File: src/rtl/ddr100_pkg.sv
// Shared types and constants for the DDR 100 MHz command sequencer.
// Optional read-timeout feature: define DDR_CMD_SEQ_RD_TMO_EN.
package ddr100_pkg;

  // Sequencer states
  typedef enum logic [2:0] {
    IDLE = 3'd0,
    RCD  = 3'd1,
    RDW  = 3'd2,
    REC  = 3'd3,
    RFC  = 3'd4
  } state_t;

  // Command pin encodings, ordered {cs_n, ras_n, cas_n, we_n}
  localparam logic [3:0] CMD_NOP   = 4'b0111;
  localparam logic [3:0] CMD_ACT   = 4'b0011;
  localparam logic [3:0] CMD_READ  = 4'b0101;
  localparam logic [3:0] CMD_WRITE = 4'b0100;
  localparam logic [3:0] CMD_REF   = 4'b0001;

  // Address bit carrying auto-precharge on READ/WRITE
  localparam int AP_BIT = 10;

  // Larger of two integers, used to size the shared timing counter
  function automatic int max_int(input int a, input int b);
    return (a > b) ? a : b;
  endfunction

endpackage

File: src/rtl/ddr100_ref_timer.sv
// Free-running auto-refresh interval timer with a single pending flag.
// The flag is set on every expiry and cleared by ref_ack; an expiry that
// lands while the flag is already set is simply absorbed.
module ddr100_ref_timer #(
  parameter int T_REFI = 780
) (
  input  logic clk100m,
  input  logic phy_rst_n,
  input  logic ref_ack,
  output logic ref_pend
);

  localparam int RW = (T_REFI > 1) ? $clog2(T_REFI) : 1;

  logic [RW-1:0] ref_cnt_q, ref_cnt_d;
  logic          ref_pend_q, ref_pend_d;
  logic          expire;

  assign expire   = (ref_cnt_q == '0);
  assign ref_pend = ref_pend_q;

  // Next-state: reload on expiry, otherwise count down; expiry wins over ack
  always_comb begin
    ref_cnt_d  = ref_cnt_q - RW'(1);
    ref_pend_d = ref_pend_q & ~ref_ack;
    if (expire) begin
      ref_cnt_d  = RW'(T_REFI - 1);
      ref_pend_d = 1'b1;
    end
  end

  // State registers
  always_ff @(posedge clk100m or negedge phy_rst_n) begin
    if (!phy_rst_n) begin
      ref_cnt_q  <= RW'(T_REFI - 1);
      ref_pend_q <= 1'b0;
    end else begin
      ref_cnt_q  <= ref_cnt_d;
      ref_pend_q <= ref_pend_d;
    end
  end

endmodule

File: src/rtl/ddr100_cmd_seq.sv
// DDR command-side initiator: ACT followed by READ/WRITE with auto-precharge,
// PHY strobes, read-beat counting and periodic auto-refresh.
// Optional read timeout: define DDR_CMD_SEQ_RD_TMO_EN to enable rd_err.
module ddr100_cmd_seq
  import ddr100_pkg::*;
#(
  parameter int ROW_W    = 13,
  parameter int COL_W    = 10,
  parameter int BA_W     = 3,
  parameter int T_RCD    = 2,
  parameter int T_RD_REC = 6,
  parameter int T_WR_REC = 12,
  parameter int T_REFI   = 780,
  parameter int T_RFC    = 13,
  parameter int RD_TMO   = 16
) (
  input  logic             clk100m,
  input  logic             phy_rst_n,
  input  logic             req_valid,
  output logic             req_ready,
  input  logic             req_we,
  input  logic             req_burst8,
  input  logic [BA_W-1:0]  req_ba,
  input  logic [ROW_W-1:0] req_row,
  input  logic [COL_W-1:0] req_col,
  output logic             cmd_cs_n,
  output logic             cmd_ras_n,
  output logic             cmd_cas_n,
  output logic             cmd_we_n,
  output logic [BA_W-1:0]  cmd_ba,
  output logic [ROW_W-1:0] cmd_a,
  output logic             phy_read,
  output logic             phy_write,
  output logic             phy_burst8,
  input  logic             phy_rvalid,
  output logic             rd_done,
  output logic             rd_err,
  output logic             busy
);

  localparam int CNT_MAX = max_int(max_int(max_int(T_RCD, T_RD_REC),
                                           max_int(T_WR_REC, T_RFC)), RD_TMO);
  localparam int CNT_W   = $clog2(CNT_MAX) + 1;

  state_t           state_q;
  logic [CNT_W-1:0] cnt_q;
  logic [1:0]       beat_q;
  logic [3:0]       cmd_q;
  logic [BA_W-1:0]  cmd_ba_q;
  logic [ROW_W-1:0] cmd_a_q;
  logic             phy_read_q;
  logic             phy_write_q;
  logic             phy_burst8_q;
  logic             rd_done_q;
  logic             we_q;
  logic [BA_W-1:0]  ba_q;
  logic [COL_W-1:0] col_q;

  logic             ref_pend;
  logic             ref_ack;
  logic [1:0]       last_beat;
  logic [ROW_W-1:0] rw_addr;

  // Refresh interval timer; the sequencer acknowledges in the IDLE cycle
  // that launches REF
  ddr100_ref_timer #(
    .T_REFI (T_REFI)
  ) u_ref_timer (
    .clk100m   (clk100m),
    .phy_rst_n (phy_rst_n),
    .ref_ack   (ref_ack),
    .ref_pend  (ref_pend)
  );

  assign ref_ack   = (state_q == IDLE) & ref_pend;
  assign req_ready = (state_q == IDLE) & ~ref_pend;
  assign busy      = (state_q != IDLE);

  // Index of the final beat: two beats for BL4, four for BL8
  assign last_beat = phy_burst8_q ? 2'd3 : 2'd1;

  // READ/WRITE address: column in the low bits, auto-precharge on bit 10,
  // everything else zero
  genvar gi;
  generate
    for (gi = 0; gi < ROW_W; gi++) begin : g_rw_addr
      if (gi < COL_W) begin : g_col
        assign rw_addr[gi] = col_q[gi];
      end else if (gi == AP_BIT) begin : g_ap
        assign rw_addr[gi] = 1'b1;
      end else begin : g_zero
        assign rw_addr[gi] = 1'b0;
      end
    end
  endgenerate

  assign {cmd_cs_n, cmd_ras_n, cmd_cas_n, cmd_we_n} = cmd_q;
  assign cmd_ba     = cmd_ba_q;
  assign cmd_a      = cmd_a_q;
  assign phy_read   = phy_read_q;
  assign phy_write  = phy_write_q;
  assign phy_burst8 = phy_burst8_q;
  assign rd_done    = rd_done_q;

`ifdef DDR_CMD_SEQ_RD_TMO_EN
  logic rd_err_q;
  assign rd_err = rd_err_q;
`else
  assign rd_err = 1'b0;
`endif

  // Sequencer FSM with registered command pins and strobes
  always_ff @(posedge clk100m or negedge phy_rst_n) begin
    if (!phy_rst_n) begin
      state_q      <= IDLE;
      cnt_q        <= '0;
      beat_q       <= '0;
      cmd_q        <= CMD_NOP;
      cmd_ba_q     <= '0;
      cmd_a_q      <= '0;
      phy_read_q   <= 1'b0;
      phy_write_q  <= 1'b0;
      phy_burst8_q <= 1'b0;
      rd_done_q    <= 1'b0;
      we_q         <= 1'b0;
      ba_q         <= '0;
      col_q        <= '0;
`ifdef DDR_CMD_SEQ_RD_TMO_EN
      rd_err_q     <= 1'b0;
`endif
    end else begin
      // Pulses and command default to idle every cycle
      cmd_q       <= CMD_NOP;
      phy_read_q  <= 1'b0;
      phy_write_q <= 1'b0;
      rd_done_q   <= 1'b0;
`ifdef DDR_CMD_SEQ_RD_TMO_EN
      rd_err_q    <= 1'b0;
`endif
      case (state_q)
        IDLE: begin
          // Pending refresh takes priority over a waiting request
          if (ref_pend) begin
            cmd_q   <= CMD_REF;
            cnt_q   <= CNT_W'(T_RFC - 1);
            state_q <= RFC;
          end else if (req_valid) begin
            we_q         <= req_we;
            ba_q         <= req_ba;
            col_q        <= req_col;
            phy_burst8_q <= req_burst8;
            cmd_q        <= CMD_ACT;
            cmd_ba_q     <= req_ba;
            cmd_a_q      <= req_row;
            cnt_q        <= CNT_W'(T_RCD - 1);
            state_q      <= RCD;
          end
        end

        RCD: begin
          if (cnt_q == '0) begin
            cmd_ba_q <= ba_q;
            cmd_a_q  <= rw_addr;
            if (we_q) begin
              cmd_q       <= CMD_WRITE;
              phy_write_q <= 1'b1;
              cnt_q       <= CNT_W'(T_WR_REC - 1);
              state_q     <= REC;
            end else begin
              cmd_q      <= CMD_READ;
              phy_read_q <= 1'b1;
              beat_q     <= '0;
              cnt_q      <= CNT_W'(RD_TMO - 1);
              state_q    <= RDW;
            end
          end else begin
            cnt_q <= cnt_q - CNT_W'(1);
          end
        end

        RDW: begin
          if (phy_rvalid) begin
            if (beat_q == last_beat) begin
              rd_done_q <= 1'b1;
              cnt_q     <= CNT_W'(T_RD_REC - 1);
              state_q   <= REC;
            end else begin
              beat_q <= beat_q + 2'd1;
            end
          end
`ifdef DDR_CMD_SEQ_RD_TMO_EN
          // Timeout only runs until the first beat shows up
          else if (beat_q == 2'd0) begin
            if (cnt_q == '0) begin
              rd_err_q <= 1'b1;
              cnt_q    <= CNT_W'(T_RD_REC - 1);
              state_q  <= REC;
            end else begin
              cnt_q <= cnt_q - CNT_W'(1);
            end
          end
`endif
        end

        REC, RFC: begin
          if (cnt_q == '0) begin
            phy_burst8_q <= 1'b0;
            state_q      <= IDLE;
          end else begin
            cnt_q <= cnt_q - CNT_W'(1);
          end
        end

        default: begin
          state_q <= IDLE;
        end
      endcase
    end
  end

endmodule
File: config.mk
export PLATFORM = ihp-sg13g2
export DESIGN_NAME = ddr100_cmd_seq
export DESIGN_NICKNAME = d
export VERILOG_FILES = /design/src/rtl/ddr100_pkg.sv /design/src/rtl/ddr100_ref_timer.sv /design/src/rtl/ddr100_cmd_seq.sv
export SDC_FILE = /design/constraint.sdc
export NUM_CORES = 1
export LEC_CHECK = 0
export CORE_MARGIN = 20
export CORE_UTILIZATION = 40
export CTS_CLUSTER_SIZE = 5
export DETAILED_ROUTE_END_ITERATION = 7
export DONT_BUFFER_PORTS = 1
export SYNTH_ARGS = -nofsm -noshare
export SYNTH_HDL_FRONTEND = slang
export SYNTH_HIERARCHICAL = 1
export SYNTH_SLANG_ARGS = --single-unit
File: constraint.sdc
create_clock -name clk100m -period 1.4 [get_ports clk100m]
set_input_delay 0.07 -clock clk100m [delete_from_list [all_inputs] [get_ports clk100m]]
set_output_delay 0.07 -clock clk100m [all_outputs]
set_load 0.05 [all_outputs]
==> impl_metrics.csv, run 1 <==
group,metric,value,unit
layout,nets,366,
run_status,violations,"fanout limit",
floorplan,dieArea,23400,sq um
setup_path,worstSetupEndpoint,"we_q",
sta,finalMaxSlewViolations,0,
grt,metal3_usage,8.33,%
power_and_ir_drop,vdd_drop_max,0.00986,V
setup_path,cp-end-kind,"register",
setup_path,reg2reg_setup_slack,0.09,ns
grt,overflow,0,
layout,drive_above_1_share,9.47,%
setup_path,reg2reg_to,"we_q",
setup_path,cpMaxStageDelayCell,"dlygate4sd3_1",
synthesis,ys_top_cells_by_area,"dfrbpq_1 (56%), mux2_1 (6.0%), o21ai_1 (5.7%)",
grt,grt_use_metal2,13.4,%
grt,grt_pass1_wl,13700,um
placed_design,post-place-ws,0.141,ns
setup_path,crit_path_start_kind,"register",
run_status,outcome,"finished with violations",
grt,grt_max_degree,59,
synthesis,synth_top_cell_by_area,"dfrbpq_1",
layout,antennaDiodeCount,0,
synthesis,yosysMostFrequentCell,"dfrbpq_1",
power_and_ir_drop,internal_power,4.42,mW
hold_path,hp-class,"in -> reg",
sta,worst_pin_slew,0.316,ns
synthesis,synth_cells,274,
synthesis,ys_seq_elements,58,
power_and_ir_drop,finalPower,6.21,mW
sta,setup_viol,0,
clock_network,htree_num_levels,4,
setup_path,reg2reg_from,"state_q[1]",
clock_network,clkTransAtPathRegs,0.03,ns
placed_design,placement.io_buffers,0,
clock_network,clock-sinks,58,
setup_path,crit_path_cell_trace,"buf_1, nor3_2, nand3_1, mux2_1, dlygate4sd3_1",
synthesis,netlist_area,5120,sq um
setup_path,cp.required,1.61,ns
power_and_ir_drop,p_leak,439,nW
layout,fillCellCount,697,
setup_path,crit_arrival,1.52,ns
layout,register_area,2840,sq um
sta,hold_viol,0,
drt,vias,2103,
setup_path,max_stage_delay,0.37,ns
drt,route.detailed.drc,0,
synthesis,synth_seq_area_share,55.5,%
grt,grt_busiest_layer,"Metal2",
setup_path,crit_start,"state_q[1]",
setup_path,path_max_fanout,7,
synthesis,ys_types,36,
drt,drtAntennaViolNets,0,
layout,multiInputGateArea,1910,sq um
drt,wirelength,8960,um
clock_network,clock_path_buffers,2,
floorplan,start_util,41.4,%
power_and_ir_drop,p_per_area,1030,nW/um^2
drt,drt_pre_antenna_iters,4,
floorplan,taps,0,
floorplan,io_pins,59,
synthesis,synth_top_area_share,55.5,%
setup_path,r2r_cells,5,
grt,gr-usage-metal4,0,%
sta,rsz0062_at_grt,"false",
grt,grt_usage,5.29,%
sta,layout_setup_ws,0.0861,ns
layout,final_cells,338,
layout,final_core_util,48.7,%
floorplan,num_rows,29,
synthesis,syn_area_per_cell,18.7,sq um
synthesis,yosys_most_used_dff,"dfrbpq_1",
placed_design,dp_hpwl,6420,um
sta,max_freq,761,MHz
drt,post_drt_via_cell_ratio,6.22,
run,cap_violations,0,
clock_network,clockRootBuffer,"buf_4",
grt,antenna_found_initial,0,
power_and_ir_drop,power_frac_comb,21.1,%
sta,slew_headroom,87.4,%
sta,setup_tns,0,ns
synthesis,yosysWarnings,4,
sta,drv_fanout,2,
setup_path,worstSetupPathType,"reg -> reg",
power_and_ir_drop,pwr-share-clk,21.7,%
synthesis,synthTopCellsByCount,"dfrbpq_1 (58), o21ai_1 (32), a21oi_1 (26)",
floorplan,die_x,153,um
layout,area_delta_synth_final,17.6,%
power_and_ir_drop,seq_power_share,57.3,%
floorplan,design.core.area,12400,sq um
placed_design,gp_congestion,0.518,
placed_design,dpl.cell_count,281,
clock_network,clock_latency,0.32,ns
power_and_ir_drop,switching_power,1.79,mW
sta,layout_min_cycle_time,1.31,ns
sta,finClkSkew,0.00231,ns
floorplan,die_h,153,um
sta,period_share,93.8,%
drt,drt-initial-drc-count,58,
drt,wl_per_cell,26.5,um
clock_network,cts_made_buffers,17,
clock_network,cts_tree,"built",
grt,grt_pass1_vias,2069,
power_and_ir_drop,switching_share,28.9,%
worst min-delay path by stage:
| stage | depth (start not counted) | startpoint | slack, ns | endpoint |
|---|---|---|---|---|
| finish | 4 | req_valid | 0.05 | state_q[0] |
| global route | 4 | req_valid | 0.05 | state_q[0] |
| CTS | 0 | phy_rst_n | -0.14 | cmd_a[3] |
| detailed placement | 2 | req_row[12] | 0.19 | cmd_a[12] |
| global placement | 2 | req_row[12] | 0.19 | cmd_a[12] |
| floorplan | 0 | phy_rst_n | 0.17 | ba_q[0] |
cell families after synthesis:
group,after synthesis,share of synthesized area (%)
AND/OR/NAND/NOR,98,17.8
AO/OA/AOI/OAI,63,11.5
flip-flops,58,55.5
buffers and inverters,30,6.95
multiplexers,18,6.42
XOR/XNOR,6,1.70
other,1,0.142
cells in the final DEF (no fill, tap or decap), types with 2 or more instances in the layout:
master         instances
a21o_1                 2
a21oi_1               26
a22oi_1                2
and2_1                 8
and3_1                 2
buf_1                 19
buf_2                  3
buf_8                 16
dfrbpq_1              58
dlygate4sd3_1         33
inv_1                 20
mux2_1                17
nand2_1               24
nand2b_1               7
nand3_1                4
nor2_1                16
nor2_2                 2
nor2b_1               15
nor3_1                 6
nor3_2                 3
nor4_2                 3
o21ai_1               32
tielo                  2
xnor2_1                4
xor2_1                 2
layout make-up:
| cell class | instances | share of cell area, % |
|---|---|---|
| repair buffers | 56 | 12.4 |
| clock inverters | 6 | 0.542 |
| clock buffers | 17 | 6.51 |
| flip-flops and latches | 58 | 47.2 |
| inverters | 14 | 1.27 |
| multi-input cells | 185 | 31.8 |
| tie cells | 2 | 0.241 |
layer usage:
layer / routed length (um) / part of all wire [%]
Metal2: 4880 / 54
Metal3: 3820 / 43
Metal4: 226 / 2.5
Metal5: 33 / 0.37
power groups by stage:
stage | Sequential (mW) | Clock [mW] | Combinational [mW]
6_report | 3.55 | 1.34 | 1.31
5_1_grt | 3.60 | 1.45 | 1.44
4_1_cts | 3.57 | 1.37 | 1.27
3_5_place_dp | 3.58 | 0 | 1.20
3_3_place_gp | 3.57 | 0 | 1.17
2_1_floorplan | 3.48 | 0 | 1.12
registers in the layout, indices dropped and copies added, names as in the netlist, 2 cells and up:
| register | flops |
|---|---|
| ba_q | 3 |
| beat_q | 2 |
| cmd_a | 13 |
| cmd_ba | 3 |
| cmd_q | 3 |
| cnt_q | 5 |
| col_q | 10 |
| state_q | 3 |
| u_ref_timer/ref_cnt_q | 10 |
what timing repair did:
action                                  4_1_cts  5_1_grt
hold buffers                                 32        2
hold endpoints to repair                     93       58
endpoints found under the setup margin        0        0
gates resized for setup                       0        0
setup buffers                                 0        0
through the flow:
step                      instance area (sq um)  hold WS [ns]
after CTS                                  5960        -0.135
after global placement                     5010         0.190
after floorplan                            5130         0.167
final                                      6020        0.0516
after global routing                       6020        0.0456
after detailed placement                   5010         0.191
worst max-delay path: cells and delay by family, from the launching register on:
| kind | cells | cell delay, ns |
|---|---|---|
| simple gates | 2 | 0.30 |
| buf+inv | 2 | 0.49 |
| mux | 1 | 0.16 |
| flops | 1 | 0.24 |
(Power assumes the default switching activity.)
==> inputs of run 2 (changes only) <==
--- a/config.mk
+++ b/config.mk
@@ -5,7 +5,7 @@
 export SDC_FILE = /design/constraint.sdc
 export NUM_CORES = 1
 export LEC_CHECK = 0
-export CORE_MARGIN = 20
+export CORE_MARGIN = 30
 export CORE_UTILIZATION = 40
 export CTS_CLUSTER_SIZE = 5
 export DETAILED_ROUTE_END_ITERATION = 7
==> run 2 against run 1 <==
  * The run still ends with fanout limit unresolved
  * Via count is 0.24% lower
  * Maximum frequency rose by 0.74%
  * Cell count is 0.59% lower
  * Largest cell class unchanged
==> impl_metrics.csv, run 2 (same netlist as run 1, synthesis figures left out) <==
group,metric,value,unit
hold_path,hp-class,"in -> reg",
placed_design,dp_hpwl,7090,um
floorplan,die_x,173,um
floorplan,taps,0,
sta,drv_fanout,2,
run_status,violations,"fanout limit",
sta,hold_viol,0,
clock_network,clock_latency,0.33,ns
sta,setup_tns,0,ns
placed_design,gp_congestion,0.518,
sta,setup_viol,0,
clock_network,clock-sinks,58,
power_and_ir_drop,switching_share,29.0,%
drt,drt-initial-drc-count,84,
floorplan,io_pins,59,
setup_path,worstSetupPathType,"reg -> reg",
grt,grt_pass1_vias,2118,
setup_path,crit_path_cell_trace,"buf_1, nand3_1, a21o_1, buf_1, nor3_1, a21oi_1",
drt,route.detailed.drc,0,
floorplan,dieArea,30000,sq um
floorplan,die_h,173,um
layout,multiInputGateArea,1910,sq um
power_and_ir_drop,p_leak,442,nW
clock_network,cts_made_buffers,17,
grt,grt_usage,4.59,%
clock_network,clockRootBuffer,"buf_4",
power_and_ir_drop,switching_power,1.80,mW
drt,vias,2098,
drt,wl_per_cell,29.0,um
layout,final_cell_mix,"dfrbpq_1 (58), o21ai_1 (32), dlygate4sd3_1 (32), a21oi_1 (26), nand2_1 (24)",
sta,layout_min_cycle_time,1.30,ns
floorplan,num_rows,29,
clock_network,cts_tree,"built",
power_and_ir_drop,power_frac_comb,20.6,%
sta,finClkSkew,0.00394,ns
power_and_ir_drop,pwr-share-clk,21.8,%
grt,antenna_found_initial,0,
drt,dr_wl_metal4,193,um
grt,grt_max_degree,59,
layout,nets,364,
power_and_ir_drop,seq_power_share,57.6,%
grt,grt_pass1_wl,15000,um
sta,finalMaxSlewViolations,0,
grt,overflow,0,
power_and_ir_drop,internal_power,4.40,mW
power_and_ir_drop,p_per_area,1030,nW/um^2
clock_network,clock_path_buffers,2,
run_status,outcome,"finished with violations",
clock_network,cts_setup_buffers,0,
layout,register_area,2840,sq um
setup_path,crit_path_start_kind,"register",
layout,final_common_cell,"dfrbpq_1",
drt,wirelength,9760,um
layout,stdcell_area,6000,sq um
drt,drt_pre_antenna_iters,4,
setup_path,cp-end-kind,"register",
drt,metal3WireLength,4250,um
floorplan,design.core.area,12400,sq um
sta,worst_pin_slew,0.348,ns
power_and_ir_drop,vdd_drop_max,0.0128,V
sta,max_freq,767,MHz
sta,holdWs,0.0250,ns
layout,largest_reg_flops,13,
setup_path,path_max_fanout,7,
sta,slew_headroom,86.1,%
layout,area_delta_synth_final,17.2,%
drt,drtAntennaViolNets,0,
layout,fillCellCount,693,
floorplan,start_util,41.4,%
layout,antennaDiodeCount,0,
drt,wl_metal2,5320,um
drt,post_drt_via_cell_ratio,6.24,
setup_path,crit_arrival,1.51,ns
clock_network,ctsHoldBuffers,31,
layout,drive_above_1_share,10.1,%
sta,period_share,93.2,%
placed_design,place_area,5010,sq um
setup_path,max_stage_delay,0.25,ns
setup_path,cp.required,1.61,ns
setup_path,cpMaxStageDelayCell,"dfrbpq_1",
sta,rsz0062_at_grt,"false",
clock_network,cts.repair.resized,0,
placed_design,placement.io_buffers,0,
run,cap_violations,0,
setup_path,crit_top_cell,"buf_1",
clock_network,clkTransAtPathRegs,0.03,ns
clock_network,htree_num_levels,4,
run 2: power groups by stage:
| stage | Sequential [mW] | Combinational, mW | Clock (mW) |
|---|---|---|---|
| finish | 3.57 | 1.28 | 1.35 |
| global route | 3.63 | 1.43 | 1.45 |
| CTS | 3.59 | 1.24 | 1.37 |
| detailed placement | 3.61 | 1.18 | 0 |
| global placement | 3.60 | 1.16 | 0 |
| floorplan | 3.48 | 1.12 | 0 |
run 2: path summary, 6_finish.rpt:
check                            from                  endpoint  slack [ns]  cells past startpoint
max                        state_q[0]                 cmd_a[10]         0.1                      6
min                         req_valid                      we_q        0.02                      2
max reg2reg                state_q[0]                 cmd_a[10]         0.1                      6
min reg2reg                  cnt_q[4]                  cnt_q[4]        0.28                      1
max in group asynchronous   phy_rst_n                  cnt_q[3]        0.93                      2
min in group asynchronous   phy_rst_n  u_ref_timer/ref_cnt_q[2]        0.42                      2
run 2: per-stage QoR:
stage          util (%)  std cells  power, mW  setup WS, ns
2_1_floorplan         -        275       4.60         0.314
3_3_place_gp       40.5        280       4.76         0.154
3_5_place_dp       40.5        280       4.78         0.134
4_1_cts            48.0        334       6.20         0.126
5_1_grt            48.5        336       6.51        0.0249
6_report           48.5        336       6.20        0.0958
run 2: per-layer routing:
metal	global-route usage (%)	share of wire, %	vias up
Metal2	12.0	54	961
Metal4	0	2.0	0
Metal3	6.96	44	43
Metal5	0	0	-
Metal1	-	-	1094
run 2: critical path, delay by kind of cell (launching register included):
family / cells / cell delay, ns
buffers and inverters: 2 / 0.33
AO/OA/AOI/OAI: 2 / 0.29
AND/OR/NAND/NOR: 2 / 0.32
flip-flops: 1 / 0.25
run 2: cell type report:
type                       instances  area share (%)
sequential                        58            47.4
multi-input combinational        185            31.9
timing repair buffer              54            12.2
clock buffer                      17            6.53
inverter                          14            1.27
clock inverter                     6           0.544
tie                                2           0.242
==> inputs of run 3 (changes only) <==
==> constraint.sdc (replaced) <==
create_clock -name clk100m -period 1.6 [get_ports clk100m]
set_input_delay 0.08 -clock clk100m [delete_from_list [all_inputs] [get_ports clk100m]]
set_output_delay 0.08 -clock clk100m [all_outputs]
set_load 0.05 [all_outputs]
==> run 3 against run 2 <==
  * The run still ends with fanout limit unresolved
  * Clock power down 12%
  * Via count down 3.9%
  * Register-to-register slack better by 0.13 ns
  * Die area unchanged
  * First-iteration DRC count down 19%
  * Hold slack about the same
  * Worst setup slack better by 0.099 ns
==> impl_metrics.csv, run 3 (same netlist as run 1, synthesis figures left out) <==
group,metric,value,unit
drt,wl_metal2,5320,um
layout,fillCellCount,715,
drt,drt_pre_antenna_iters,4,
setup_path,max_stage_delay,0.23,ns
placed_design,dpl.cell_count,280,
drt,drt-initial-drc-count,68,
setup_path,cp.required,1.52,ns
hold_path,hp-class,"in -> reg",
floorplan,dieArea,30000,sq um
layout,largest_reg_flops,13,
clock_network,cts_tree,"built",
setup_path,crit_path_start_kind,"register",
layout,final_cells,335,
setup_path,worstSetupPathType,"reg -> out",
placed_design,gp_congestion,0.515,
setup_path,cpMaxStageDelayCell,"dfrbpq_1",
grt,grt_pass1_vias,2139,
run_status,violations,"fanout limit",
drt,route.detailed.drc,0,
hold_path,hold_depth,4,
floorplan,taps,0,
grt,overflow,0,
clock_network,htree_num_levels,4,
drt,metal3WireLength,4180,um
grt,antenna_found_initial,0,
run,cap_violations,0,
placed_design,dp_hpwl,7080,um
setup_path,crit_top_cell,"buf_1",
placed_design,placement.io_buffers,0,
layout,nets,363,
floorplan,die_x,173,um
drt,drtAntennaViolNets,0,
run_status,outcome,"finished with violations",
clock_network,cts_made_buffers,17,
power_and_ir_drop,p_leak,437,nW
sta,slew_headroom,84.3,%
setup_path,crit_arrival,1.32,ns
sta,hold_viol,0,
power_and_ir_drop,vdd_drop_max,0.0111,V
floorplan,design.core.area,12400,sq um
grt,grt_max_degree,59,
clock_network,clock_path_buffers,2,
setup_path,path_max_fanout,7,
sta,max_freq,712,MHz
power_and_ir_drop,finalPower,5.42,mW
sta,setup_viol,0,
drt,post_drt_via_cell_ratio,6.02,
floorplan,start_util,41.4,%
clock_network,clkTransAtPathRegs,0.03,ns
clock_network,clock_latency,0.33,ns
clock_network,cts_setup_buffers,0,
sta,period_share,87.8,%
power_and_ir_drop,p_per_area,907,nW/um^2
sta,layout_min_cycle_time,1.40,ns
floorplan,die_h,173,um
drt,wirelength,9580,um
setup_path,crit_path_cell_trace,"buf_1, nor3_2, inv_2, nor2_1, buf_1",
floorplan,io_pins,59,
sta,drv_fanout,2,
layout,antennaDiodeCount,0,
sta,worst_pin_slew,0.395,ns
grt,grt_usage,4.46,%
layout,drive_above_1_share,9.25,%
floorplan,num_rows,29,
setup_path,path_delay_family,"buffers and inverters",
sta,finClkSkew,0.00709,ns
setup_path,r2r_cells,6,
layout,final_cell_mix,"dfrbpq_1 (58), o21ai_1 (32), dlygate4sd3_1 (31), a21oi_1 (26), nand2_1 (24)",
sta,setup_tns,0,ns
setup_path,cp-end-kind,"primary output",
grt,grt_pass1_wl,14800,um
clock_network,clock-sinks,58,
sta,finalMaxSlewViolations,0,
drt,vias,2016,
setup_path,cp.depth,5,
clock_network,clockRootBuffer,"buf_4",
layout,final_common_cell,"dfrbpq_1",
layout,area_delta_synth_final,16.8,%
drt,wl_per_cell,28.6,um
setup_path,cp.buffers_inverters,3,
drt,dr_wl_metal4,80,um
sta,rsz0062_at_grt,"false",
## run 3: per-layer routing
layer	track usage, %	part of all wire, %	up-vias
Metal3	7.31	44	8
Metal4	0	0.83	0
Metal5	0	0	-
Metal1	-	-	1091
Metal2	10.9	56	917
## run 3: path summary, 6_finish.rpt
| kind | startpoint | endpoint | slack, ns |
|---|---|---|---|
| max | state_q[2] | req_ready | 0.20 |
| min | req_valid | state_q[0] | 0.03 |
| max reg2reg | state_q[0] | cnt_q[1] | 0.23 |
| min reg2reg | cnt_q[4] | cnt_q[4] | 0.27 |
| max in group asynchronous | phy_rst_n | phy_read | 1.13 |
| min in group asynchronous | phy_rst_n | u_ref_timer/ref_cnt_q[9] | 0.44 |
## run 3: what timing repair did
item | 4_1_cts | 5_1_grt
hold buffers | 30 | 2
hold endpoints to repair | 94 | 58
endpoints found under the setup margin | 0 | 1
resized for setup | 0 | 1
## run 3: worst reg2reg max path, delay by kind of cell (launching register included)
kind                   cells  stage delay, ns
AO/OA/AOI/OAI              2            0.42
flip-flops                 1            0.25
multiplexers               1            0.19
AND/OR/NAND/NOR            1            0.06
buffers and inverters      2            0.33
## run 3: stage by stage
step                      hold WS [ns]  util (%)  cell area [sq um]  setup slack (ns)
after global placement           0.200      40.4               5000             0.299
final                           0.0251      48.3               5980             0.195
after CTS                       -0.108      47.8               5910            0.0732
after global routing            0.0253      48.3               5980            0.0701
after detailed placement         0.203      40.4               5000             0.237
after floorplan                  0.177         -               5130             0.514
## run 3: layout make-up
| cell class | instances | area [sq um] | area share (%) |
|---|---|---|---|
| clock buffers | 17 | 392 | 6.56 |
| clock inverters | 6 | 32.7 | 0.546 |
| inverters | 14 | 78.0 | 1.31 |
| multi-input cells | 185 | 1910 | 32.0 |
| flip-flops and latches | 58 | 2840 | 47.5 |
| tie cells | 2 | 14.5 | 0.243 |
| repair buffers | 53 | 706 | 11.8 |
## run 3: power breakdown
group | internal (mW) | total [mW] | switching, mW
logic | 0.474 | 1.12 | 0.645
clock network | 0.763 | 1.19 | 0.425
registers | 2.60 | 3.11 | 0.508
